<file path="src/rtl/bulk_in_stream_arbiter.sv">
// Packet-granular round-robin arbiter that merges NUM_SRC byte streams onto the single bulk IN
// stream, with an optional channel tag byte and forced packet splitting at MAX_PKT bytes.
module bulk_in_stream_arbiter #(
  parameter int NUM_SRC = 2,
  parameter int MAX_PKT = 512,
  parameter int TAG_EN  = 1
) (
  input  logic                 sys_clk,
  input  logic                 reset_n,
  input  logic [NUM_SRC-1:0]   s_axis_tvalid,
  output logic [NUM_SRC-1:0]   s_axis_tready,
  input  logic [NUM_SRC-1:0]   s_axis_tlast,
  input  logic [8*NUM_SRC-1:0] s_axis_tdata,
  output logic                 m_axis_tvalid,
  input  logic                 m_axis_tready,
  output logic                 m_axis_tlast,
  output logic [7:0]           m_axis_tdata,
  output logic [NUM_SRC-1:0]   grant_o,
  output logic                 busy_o
);

  localparam int IW = (NUM_SRC > 1) ? $clog2(NUM_SRC) : 1;
  localparam int CW = $clog2(MAX_PKT);
  localparam logic [CW-1:0] CNT_LAST = CW'(MAX_PKT - 1);

  typedef enum logic [1:0] {IDLE, HDR, DATA} state_t;

  state_t        state, state_d;
  logic [IW-1:0] gidx, gidx_d;
  logic [IW-1:0] last_g, last_g_d;
  logic [CW-1:0] count, count_d;
  logic          cont, cont_d;
  logic [IW-1:0] pick;
  logic          pick_vld;
  logic [IW-1:0] cand;
  int            cand_i;
  logic          hs;
  logic [7:0]    src_data [NUM_SRC];

  always_comb begin
    for (int i = 0; i < NUM_SRC; i++) src_data[i] = s_axis_tdata[8*i +: 8];
  end

  // Walk downward so the nearest requester after last_g is the one that sticks.
  always_comb begin
    pick     = last_g;
    pick_vld = 1'b0;
    cand_i   = 0;
    cand     = '0;
    for (int k = NUM_SRC; k >= 1; k--) begin
      cand_i = (int'(last_g) + k) % NUM_SRC;
      cand   = IW'(cand_i);
      if (s_axis_tvalid[cand]) begin
        pick     = cand;
        pick_vld = 1'b1;
      end
    end
  end

  always_comb begin
    state_d       = state;
    gidx_d        = gidx;
    last_g_d      = last_g;
    count_d       = count;
    cont_d        = cont;
    m_axis_tvalid = 1'b0;
    m_axis_tlast  = 1'b0;
    m_axis_tdata  = '0;
    s_axis_tready = '0;
    hs            = 1'b0;
    case (state)
      IDLE: begin
        if (pick_vld) begin
          gidx_d  = pick;
          cont_d  = 1'b0;
          count_d = '0;
          state_d = (TAG_EN != 0) ? HDR : DATA;
        end
      end
      HDR: begin
        m_axis_tvalid = 1'b1;
        m_axis_tdata  = {cont, 3'b000, 4'(gidx)};
        if (m_axis_tready) begin
          count_d = CW'(1);
          state_d = DATA;
        end
      end
      DATA: begin
        m_axis_tvalid       = s_axis_tvalid[gidx];
        m_axis_tdata        = src_data[gidx];
        m_axis_tlast        = s_axis_tlast[gidx] | (count == CNT_LAST);
        s_axis_tready[gidx] = m_axis_tready;
        hs                  = s_axis_tvalid[gidx] & m_axis_tready;
        if (hs) begin
          if (m_axis_tlast) begin
            count_d = '0;
            if (s_axis_tlast[gidx]) begin
              state_d  = IDLE;
              last_g_d = gidx;
              cont_d   = 1'b0;
            end else begin
              // Forced split: same source keeps the bus into the next USB packet.
              cont_d  = 1'b1;
              state_d = (TAG_EN != 0) ? HDR : DATA;
            end
          end else begin
            count_d = count + CW'(1);
          end
        end
      end
      default: state_d = IDLE;
    endcase
  end

  always_ff @(posedge sys_clk or negedge reset_n) begin
    if (!reset_n) begin
      state  <= IDLE;
      gidx   <= '0;
      last_g <= IW'(NUM_SRC - 1);
      count  <= '0;
      cont   <= 1'b0;
    end else begin
      state  <= state_d;
      gidx   <= gidx_d;
      last_g <= last_g_d;
      count  <= count_d;
      cont   <= cont_d;
    end
  end

  assign busy_o  = (state != IDLE);
  assign grant_o = busy_o ? (NUM_SRC'(1) << gidx) : '0;

endmodule
</file>
<file path="config.mk">
export PLATFORM = ihp-sg13g2
export DESIGN_NAME = bulk_in_stream_arbiter
export DESIGN_NICKNAME = d
export VERILOG_FILES = /design/src/rtl/bulk_in_stream_arbiter.sv
export SDC_FILE = /design/constraint.sdc
export NUM_CORES = 1
export LEC_CHECK = 0
export BUFFER_PORTS_ARGS = -buffer_cell sg13g2_buf_2
export CORE_MARGIN = 20
export CORE_UTILIZATION = 25
export DETAILED_ROUTE_END_ITERATION = 10
export SYNTH_ARGS = -nofsm -noshare
export SYNTH_HDL_FRONTEND = slang
export SYNTH_SLANG_ARGS = --single-unit
</file>
<file path="constraint.sdc">
create_clock -name sys_clk -period 1.5 [get_ports sys_clk]
set_input_delay 0 -clock sys_clk [delete_from_list [all_inputs] [get_ports sys_clk]]
set_output_delay 0 -clock sys_clk [all_outputs]
set_load 0.01 [all_outputs]
</file>
* Word level (Yosys, flattened, before mapping) *
Cells that the tools add are included.
W data, S select, Z words.

cells by class
  shift-type cells = 1
  reduce and logical (&&, ||, !) cells = 10
  multiplexer cells = 38
  $add $sub $neg = 3
  bitwise gates (word level) = 4
  equality and inequality tests = 7
  $lt $le $gt $ge = 5

operator list
  cell                   number
  $mux W9                4
  $pmux W9 S3            1
  $mux W8                3
  $mux W1                19
  $pmux W8 S2            1
  $reduce_and A4 Y1      4
  $mux W2                6
  $add A9 B1 Y9 const B  1
  $eq A9 B9 Y1 const B   1
  $ne A2 B2 Y1 const B   4
  $lt A1 B2 Y1 const B   3
  $pmux W2 S3            1
  $pmux W1 S2            2
  $reduce_bool A2 Y1     2
  $reduce_bool A3 Y1     1
  $add A1 B1 Y1 const B  2
  $and A2 B2 Y2          1
  $eq A2 B1 Y1 const B   1
  $eq A2 B2 Y1 const B   1
  $ge A2 B2 Y1 const B   1
  $logic_not A2 Y1       1
  $not A1 Y2             1
  $reduce_and A2 Y1      1
  $shl A1 B1 Y2 const A  1
  other kinds (5)        5

word-level totals
  bits of input ports = 23
  output and inout port bits = 15
  bits in registers = 14

* Longest topological paths before layout *
Gate-level depths: netlist of run 1.

  word-level depth = 7
  gate-level depth with buffers = 6

* Worst setup path before layout of run 1 *
No wires, ideal clock.

  kind = reg-to-reg
  start = reg gidx
  end = reg state[0]
  setup time = 0.128 ns
  data arrival time = 0.823 ns
  stages on the path, launching flop included = 7
  data required time = 1.372 ns
  slack = 0.549 ns
  cells stage by stage = dfrbpq_1 buf_8 mux2_2 nor2_2 buf_8 nand3_1 o21ai_1

on the way
  longest elaborated chain between the ends = 6

RTL lines
  what                                        line    source
  start, declared                             29      logic [IW-1:0] gidx, gidx_d;
  start signal, assigned                      124     gidx <= gidx_d;
  $mux W1 (not written as such) (2 in a row)  91, 97
  $mux W1                                     97      if (s_axis_tlast[gidx]) begin
  $mux W2                                     95      if (m_axis_tlast) begin
  $mux W2                                     94      if (hs) begin
  $pmux W2 S3                                 71      case (state)
  end signal, assigned                        123     state <= state_d;
  end, declared                               28      state_t state, state_d;

Parallel ways exist; a longest one is shown, timed or not. The select of a mux whose other input is x is not followed.
A chain may end at the register's enable or synchronous reset.

* Worst setup path in the final report of run 1 *
  start = reg count[1]
  end = out m_axis_tlast

on the way
  longest elaborated chain between the ends = 3

RTL lines
  what                    line  source
  start, declared         31    logic [CW-1:0] count, count_d;
  start signal, assigned  126   count <= count_d;
  $eq A9 B9 Y1            91    m_axis_tlast = s_axis_tlast[gidx] | (count == CNT_LAST);
  $or A1 B1 Y1            91
  $mux W1                 71
  end, declared           16    output logic m_axis_tlast,

No other way between the ends.

==> flow_summary.json, run 1 <==
{
  "clockPowerShare_pct": 9.6,
  "finalCriticalPeriod_ns": 1.259,
  "critPathMaxFanout": 6,
  "drt_wl_total_um": 4634,
  "synth_top_flop_cell": "dfrbpq_1",
  "yosysTopAreaCellShare_pct": 33.84,
  "whs_ns": 0.05078,
  "grt_start_max_net_pins": 9,
  "drv_fanout": 0,
  "drtIter0Drc": 72,
  "dp.cells": 199,
  "cts_num_sinks": 14,
  "yosys-top-cells-area": "dfrbpq_1 (34%), nand4_1 (9.7%), nand3_1 (8.5%)",
  "n_antenna_cell": 0,
  "synth_area_mm2": 0.002027,
  "globalplace.congestion": 0.4881,
  "synthToLayoutAreaGrowth_pct": 20.05,
  "final.period_utilization_pct": 83.95,
  "tightest_slew_ns": 0.3167,
  "yosys.cell_types.count": 25,
  "final_cell_area_mm2": 0.002433,
  "design.core.area_mm2": 0.007804,
  "io_pins": 38,
  "grt_pass1_vias": 1207,
  "cellInternalPower_mw": 0.9849,
  "cts_buffer_depth": 2,
  "cp-start-kind": "register",
  "initial_utilization_pct": 25.97,
  "synth_cells": 155,
  "ys_top_cells_by_count": "nand3_1 (19), nand4_1 (18), nand2_1 (15), a21oi_1 (14), dfrbpq_1 (14)",
  "place_area_mm2": 0.002373,
  "yosysWarnings": 1,
  "finalSetupTns_ns": 0,
  "wl_per_cell_um": 22.83,
  "antenna_found_initial": 0,
  "p_seq_share_pct": 43.9,
  "crit_required_ns": 1.50,
  "seqCellArea_um2": 685.8,
  "hold_path_class": "primary input to register",
  "die_height_um": 130.0,
  "setup_viol": 0,
  "switchingPower_mw": 0.5505,
  "dp_hpwl_um": 3923,
  "power_density_mw_per_mm2": 631.2,
  "crit_slowest_cell": "nor3_1",
  "synth.most_common_cell": "nand3_1",
  "synth-seq-cells": 14,
  "relSlewSlack_pct": 87.37,
  "final_core_util_pct": 31.18,
  "ant_nets": 0,
  "ys_seq_area_share_pct": 33.84,
  "path_clk_slew_ns": 0.05,
  "fin_cells": 203,
  "rsz0062_at_grt": "no",
  "reg2reg_depth": 6,
  "p_leak_nw": 340.0,
  "slowest_delay_ns": 0.26,
  "multiInputGateArea_mm2": 0.001190,
  "dieArea_mm2": 0.01691,
  "cts_tree": "done",
  "cts-htree-levels": 1,
  "grtUsageTotal_pct": 3.823,
  "grt_overflow": 0,
  "finalMaxSlewViolations": 0,
  "root_buffer": "buf_4",
  "combPwrFrac_pct": 46.5,
  "hold_violations": 0,
  "grt_pass1_wl_um": 7545,
  "nNetsFinal": 228,
  "worstHoldPathCells": 3,
  "crit_arrival_ns": 1.26,
  "avgSynthCellArea_um2": 13.08,
  "syn-num-nets": 178,
  "cts_buffers": 3,
  "drive_gt1_share_pct": 21.18,
  "fin_worst_skew_ns": 0.0005326,
  "tapcell.inserted": 0,
  "dieWidth_um": 130.0,
  "crit_type": "register to output port",
  "portBuffers": 37,
  "rows": 23,
  "max_freq_mhz": 794.1,
  "drc": 0,
  "yosys.area.top_type": "dfrbpq_1",
  "outcome": "complete, no violations",
  "cp_cell_sequence": "nand3_1 -> nor3_1 -> nand2_1 -> a21oi_1 -> buf_2",
  "vias": 1230,
  "switching_share_pct": 35.84,
  "end_kind": "output port",
  "dr.pass1.iters": 4,
  "clk_latency_ns": 0.17,
  "via_per_inst": 6.059,
  "drv_cap": 0,
  "nFillCells": 556,
  "vdd_drop_max_v": 0.003959
}
-- worst max-delay path, delay by kind of cell (launching register included) --
kind,cells,cell delay (ns)
and+or+nand+nor,3,0.63
DFF,1,0.24
AOI/OAI and AO/OA,1,0.11
buffers and inverters,1,0.11
-- per-layer routing --
metal / global-route usage, % / vias up / wire [um]
Metal3: 5.272 / 20 / 1757
Metal4: 0 / 0 / 83
Metal1: - / 666 / -
Metal2: 10.77 / 544 / 2793
Metal5: 0 / - / 0
-- repair_timing --
action	4_1_cts	5_1_grt
hold buffers	1	0
hold endpoints to repair	1	0
setup buffers	0	0
gates resized for setup	0	0
-- sequential cells by signal, indices dropped and copies added (netlist names) --
name,cells
cont,1
last_g,1
gidx,1
count,9
state,2
-- stage by stage --
| stage | power (mW) | setup WS (ns) |
|---|---|---|
| final | 1.536 | 0.2407 |
| after global placement | 1.383 | 0.3270 |
| after floorplan | 1.159 | 0.5491 |
| after global routing | 1.639 | 0.09052 |
| after CTS | 1.542 | 0.2428 |
| after detailed placement | 1.392 | 0.3060 |
-- cells by family after synthesis --
kind of cell,share of synthesized area [%]
and+or+nand+nor,42.53
DFF,33.84
muxes,1.880
AOI/OAI and AO/OA,14.32
buffers and inverters,7.431
-- final timing paths --
check | from | end | slack [ns]
worst min-delay path | s_axis_tlast[0] | last_g | 0.05
max in group asynchronous | reset_n | gidx | 1.16
worst max-delay path | count[1] | m_axis_tlast | 0.24
worst min register to register | cont | cont | 0.33
worst max register to register | gidx | count[0] | 0.28
min in group asynchronous | reset_n | count[3] | 0.06
-- cells in the final DEF (no fill, tap or decap), types with 7 or more instances in the layout --
cell type,n
buf_2,38
nand3_1,19
nand4_1,18
nand2_1,15
buf_1,15
a21oi_1,14
dfrbpq_1,14
nand2b_1,10
o21ai_1,10
inv_1,8
nor2b_1,7
-- layout make-up --
class	count	share of cell area [%]
Multi-Input combinational cell	124	48.92
Sequential cell	14	28.19
Timing Repair Buffer	54	19.31
Clock buffer	3	1.790
Inverter	8	1.790
-- power groups by stage --
stage | clock network, mW | logic [mW] | registers [mW]
after floorplan | 0 | 0.502 | 0.657
after global placement | 0 | 0.702 | 0.681
after detailed placement | 0 | 0.709 | 0.682
after CTS | 0.153 | 0.714 | 0.674
after global routing | 0.165 | 0.791 | 0.683
final | 0.147 | 0.714 | 0.675
(Power assumes the default switching activity.)
==> inputs of run 2 (changes only) <==
==> constraint.sdc (replaced) <==
create_clock -name sys_clk -period 1.09 [get_ports sys_clk]
set_input_delay 0 -clock sys_clk [delete_from_list [all_inputs] [get_ports sys_clk]]
set_output_delay 0 -clock sys_clk [all_outputs]
set_load 0.01 [all_outputs]
==> flow_summary.json, run 2 (synthesis gave the netlist of run 1 again) <==
{
  "design.core.area_mm2": 0.007804,
  "io_pins": 38,
  "globalplace.congestion": 0.4883,
  "synthToLayoutAreaGrowth_pct": 25.78,
  "nNetsFinal": 239,
  "drtIter0Drc": 69,
  "grt_start_max_net_pins": 9,
  "fin_ws_ns": 0.08428,
  "crit_slowest_cell": "dfrbpq_1",
  "regMostFlops": "count",
  "crit_arrival_ns": 1.01,
  "dp_hpwl_um": 4180,
  "via_per_inst": 6.266,
  "dp.cells": 207,
  "antenna_found_initial": 0,
  "place_ws_ns": 0.06854,
  "tapcell.inserted": 0,
  "grt_overflow": 0,
  "cp-start-kind": "register",
  "finalMaxSlewViolations": 0,
  "outcome": "complete, no violations",
  "crit_type": "register to output port",
  "cts_buffers": 3,
  "largest_reg_flops": 9,
  "slowest_delay_ns": 0.23,
  "die_height_um": 130.0,
  "p_leak_nw": 334.7,
  "final_cell_mix": "buf_2 (45), nand3_1 (19), nand4_1 (18), buf_1 (18)",
  "dr.pass1.iters": 4,
  "fin_cells": 214,
  "vdd_drop_max_v": 0.01433,
  "cts-htree-levels": 1,
  "final_cell_area_mm2": 0.002549,
  "grt_pass1_wl_um": 8092,
  "path_clk_slew_ns": 0.05,
  "clk_latency_ns": 0.18,
  "hold_violations": 0,
  "portBuffers": 37,
  "final.period_utilization_pct": 92.27,
  "dieWidth_um": 130.0,
  "crit_required_ns": 1.09,
  "reg.largest.list": "count: 9 flops, state: 2 flops",
  "drt_wl_total_um": 5252,
  "setup_viol": 0,
  "max_freq_mhz": 994.3,
  "grt_pass1_vias": 1234,
  "cp_cell_sequence": "nand4_1 -> nor3_2 -> nand2_2 -> a21oi_1 -> buf_2",
  "r2r_slack_ns": 0.11,
  "n_antenna_cell": 0,
  "fin_worst_skew_ns": 0.001349,
  "finalCriticalPeriod_ns": 1.006,
  "dieArea_mm2": 0.01691,
  "drive_gt1_share_pct": 26.17,
  "cts_buffer_depth": 2,
  "relSlewSlack_pct": 91.68,
  "cts_tree": "done",
  "end_kind": "output port",
  "wl_per_cell_um": 24.54,
  "cts_num_sinks": 14,
  "drv_cap": 0,
  "tightest_slew_ns": 0.2086,
  "rows": 23,
  "layout.cells.most_common": "buf_2",
  "vias": 1341,
  "power_density_mw_per_mm2": 877.5,
  "critPathMaxFanout": 4,
  "hold_path_class": "primary input to register",
  "root_buffer": "buf_4",
  "grtUsageTotal_pct": 4.160,
  "total_power_mw": 2.237,
  "final_core_util_pct": 32.67,
  "ant_nets": 0,
  "place_area_mm2": 0.002437,
  "initial_utilization_pct": 25.97,
  "drv_fanout": 0,
  "drc": 0
}
[run 2: cell count changes in the layout (fill, tap and decap cells not counted), moves of 3 or more]
cell / delta
buf_2: +7
dfrbpq_2: +3
dfrbpq_1: -3
buf_1: +3
[run 2: metal layers]
layer	up-vias	global-route usage (%)	wire length [um]
Metal3	45	5.579	1994
Metal1	690	-	-
Metal4	0	0	174
Metal5	-	0	0
Metal2	606	11.93	3083
[run 2: worst max-delay path, delay by kind of cell (launching register included)]
family,cells,cell delay [ns]
AO/OA/AOI/OAI,1,0.09
flip-flops,1,0.23
buffers and inverters,1,0.09
AND/OR/NAND/NOR,3,0.42
[run 2: area by class of cell]
| cell class | count | area (um^2) |
|---|---|---|
| Clock buffer | 3 | 43.55 |
| Fill cell | 547 | 5255 |
| Inverter | 8 | 43.55 |
| Multi-Input combinational cell | 124 | 1201 |
| Sequential cell | 14 | 691.3 |
| Timing Repair Buffer | 65 | 569.7 |
[run 2: worst paths after layout]
path / from / end / cells after the start
max in group asynchronous: reset_n / cont / 2
min in group asynchronous: reset_n / count[3] / 1
setup reg to reg: gidx / count[6] / 5
setup / recovery: count[7] / m_axis_tlast / 5
hold / removal: s_axis_tlast[0] / last_g / 3
hold reg to reg: cont / cont / 2
[run 2: power breakdown]
group | switching, mW | internal (mW) | total [mW]
logic | 0.605 | 0.487 | 1.09
registers | 0.0909 | 0.844 | 0.935
clock network | 0.108 | 0.102 | 0.210
[run 2: through the flow]
step                setup TNS [ns]  hold slack [ns]
floorplan                        0          0.07200
finish                           0          0.05375
detailed placement               0           0.1788
global route             -0.002033          0.07524
global placement                 0           0.1957
CTS                              0          0.04848
[run 2: repair_timing]
action / in CTS / in global routing
pin swaps: 0 / 0
setup buffers: 0 / 3
hold endpoints to repair: 1 / 0
setup endpoints to repair: 6 / 19
hold buffers: 1 / 0
resized for setup: 4 / 7
cloned: 0 / 0
==> inputs of run 3 (changes only) <==
--- a/config.mk
+++ b/config.mk
@@ -9,6 +9,7 @@
 export CORE_MARGIN = 20
 export CORE_UTILIZATION = 25
 export DETAILED_ROUTE_END_ITERATION = 10
+export GPL_TIMING_DRIVEN = 0
 export SYNTH_ARGS = -nofsm -noshare
 export SYNTH_HDL_FRONTEND = slang
 export SYNTH_SLANG_ARGS = --single-unit
==> flow_summary.json, run 3 (synthesis gave the netlist of run 1 again) <==
{
  "synthToLayoutAreaGrowth_pct": 30.53,
  "p_leak_nw": 334.2,
  "cts_tree": "done",
  "final_core_util_pct": 33.90,
  "portBuffers": 37,
  "drc": 0,
  "rows": 23,
  "fin_ws_ns": 0.04175,
  "drtIter0Drc": 75,
  "vdd_drop_max_v": 0.009036,
  "max_freq_mhz": 954.0,
  "initial_utilization_pct": 25.97,
  "dieWidth_um": 130.0,
  "layout.cells.most_common": "buf_2",
  "io_pins": 38,
  "grt_pass1_vias": 1284,
  "cts_buffer_depth": 2,
  "crit_type": "register to register",
  "final.period_utilization_pct": 96.17,
  "root_buffer": "buf_4",
  "n_antenna_cell": 0,
  "dieArea_mm2": 0.01691,
  "critPathMaxFanout": 8,
  "design.core.area_mm2": 0.007804,
  "crit_family": "buffers and inverters",
  "slowest_delay_ns": 0.22,
  "finalCriticalPeriod_ns": 1.048,
  "drt_wl_total_um": 5279,
  "antenna_found_initial": 0,
  "relSlewSlack_pct": 90.55,
  "regMostFlops": "count",
  "hold_path_class": "primary input to register",
  "metal2_length_um": 3056,
  "tightest_slew_ns": 0.2371,
  "power_density_mw_per_mm2": 899.3,
  "place_ws_ns": -0.3484,
  "grtUsageTotal_pct": 4.278,
  "wl_per_cell_um": 24.67,
  "crit_arrival_ns": 1.10,
  "tapcell.inserted": 0,
  "setup_viol": 0,
  "final_cell_mix": "buf_2 (45), nand3_1 (19), nand4_1 (18)",
  "reg.largest.list": "count: 9 flops, state: 2 flops",
  "drive_gt1_share_pct": 29.44,
  "cp_cell_sequence": "buf_16 -> mux2_2 -> nor2_2 -> buf_8 -> buf_2 -> nand3_1 -> o21ai_1",
  "grt_start_max_net_pins": 9,
  "crit_required_ns": 1.14,
  "crit_slowest_cell": "dfrbpq_2",
  "cts-htree-levels": 1,
  "end_kind": "register",
  "globalplace.congestion": 0.4801,
  "path_clk_slew_ns": 0.05,
  "wl_metal4_um": 148,
  "fin_worst_skew_ns": 0.001515,
  "drv_fanout": 0,
  "cts_num_sinks": 14,
  "drv_cap": 0,
  "grt_pass1_wl_um": 8330,
  "hold_violations": 0,
  "clk_latency_ns": 0.18,
  "dp_hpwl_um": 4103,
  "ant_nets": 0,
  "grt_overflow": 0,
  "routed-wl-metal3_um": 2074,
  "dr.pass1.iters": 4,
  "via_per_inst": 6.093,
  "nNetsFinal": 239,
  "finalMaxSlewViolations": 0,
  "largest_reg_flops": 9,
  "path_buf_inv": 3,
  "rsz0062_at_grt": "yes",
  "cp-start-kind": "register",
  "vias": 1304,
  "die_height_um": 130.0,
  "outcome": "complete, no violations",
  "cts_buffers": 3
}
## run 3: cell types whose count changed in the layout (fill, tap and decap cells not counted)
cell	before	now
buf_8	0	3
dfrbpq_2	3	4
nor2b_1	7	5
dfrbpq_1	11	10
buf_1	18	14
buf_16	0	1
nor2b_2	0	2
## run 3: report_power, final
| part | internal (mW) | switching (mW) |
|---|---|---|
| combinational | 0.598 | 0.623 |
| sequential | 0.844 | 0.104 |
| clock | 0.102 | 0.108 |
## run 3: cell type report
cell class	instances	area (um^2)
multi-input cells	124	1208
inverters	8	43.55
clock buffers	3	43.55
flip-flops and latches	14	693.1
plain buffers	8	83.46
fillers	533	5158
repair buffers	57	573.4
## run 3: layer usage
| metal | vias up | share of wire, % | GRT usage (%) |
|---|---|---|---|
| Metal5 | - | 0 | 0 |
| Metal4 | 0 | 2.8 | 0 |
| Metal3 | 26 | 39 | 5.908 |
| Metal2 | 591 | 58 | 12.04 |
| Metal1 | 687 | - | - |
## run 3: path summary, 6_finish.rpt
kind / from / slack, ns / to / depth (start not counted)
worst max register to register: gidx / 0.04 / state[0] / 7
worst max-delay path: gidx / 0.04 / state[0] / 7
worst min-delay path: s_axis_tlast[1] / 0.05 / last_g / 3
min in group asynchronous: reset_n / 0.20 / count[4] / 2
worst min register to register: cont / 0.31 / cont / 2
max in group asynchronous: reset_n / 0.81 / state[1] / 2
## run 3: timing repair
item | 4_1_cts | 5_1_grt
pin swaps | 4 | 3
setup buffers | 6 | 1
hold buffers | 1 | 0
endpoints found under the hold margin | 1 | 0
gates resized for setup | 13 | 11
gates cloned | 0 | 0
setup endpoints to repair | 24 | 22
## run 3: through the flow
| step | power [mW] | cells | instance area [um^2] | hold WS [ns] | setup TNS (ns) |
|---|---|---|---|---|---|
| 2_1_floorplan | 1.595 | 155 | 2027 | 0.07200 | 0 |
| 3_3_place_gp | 1.959 | 192 | 2362 | 0.1762 | -0.005019 |
| 3_5_place_dp | 2.019 | 204 | 2449 | 0.1790 | -2.174 |
| 4_1_cts | 2.333 | 214 | 2607 | 0.04905 | 0 |
| 5_1_grt | 2.533 | 214 | 2645 | 0.05698 | -0.08530 |
| 6_report | 2.379 | 214 | 2645 | 0.04683 | 0 |
## run 3: worst register-to-register path, stage by stage, from the launching register on
cell	delay (ns)
dfrbpq_2	0.22
buf_16	0.09
mux2_2	0.19
nor2_2	0.10
buf_8	0.10
buf_2	0.07
nand3_1	0.07
o21ai_1	0.09
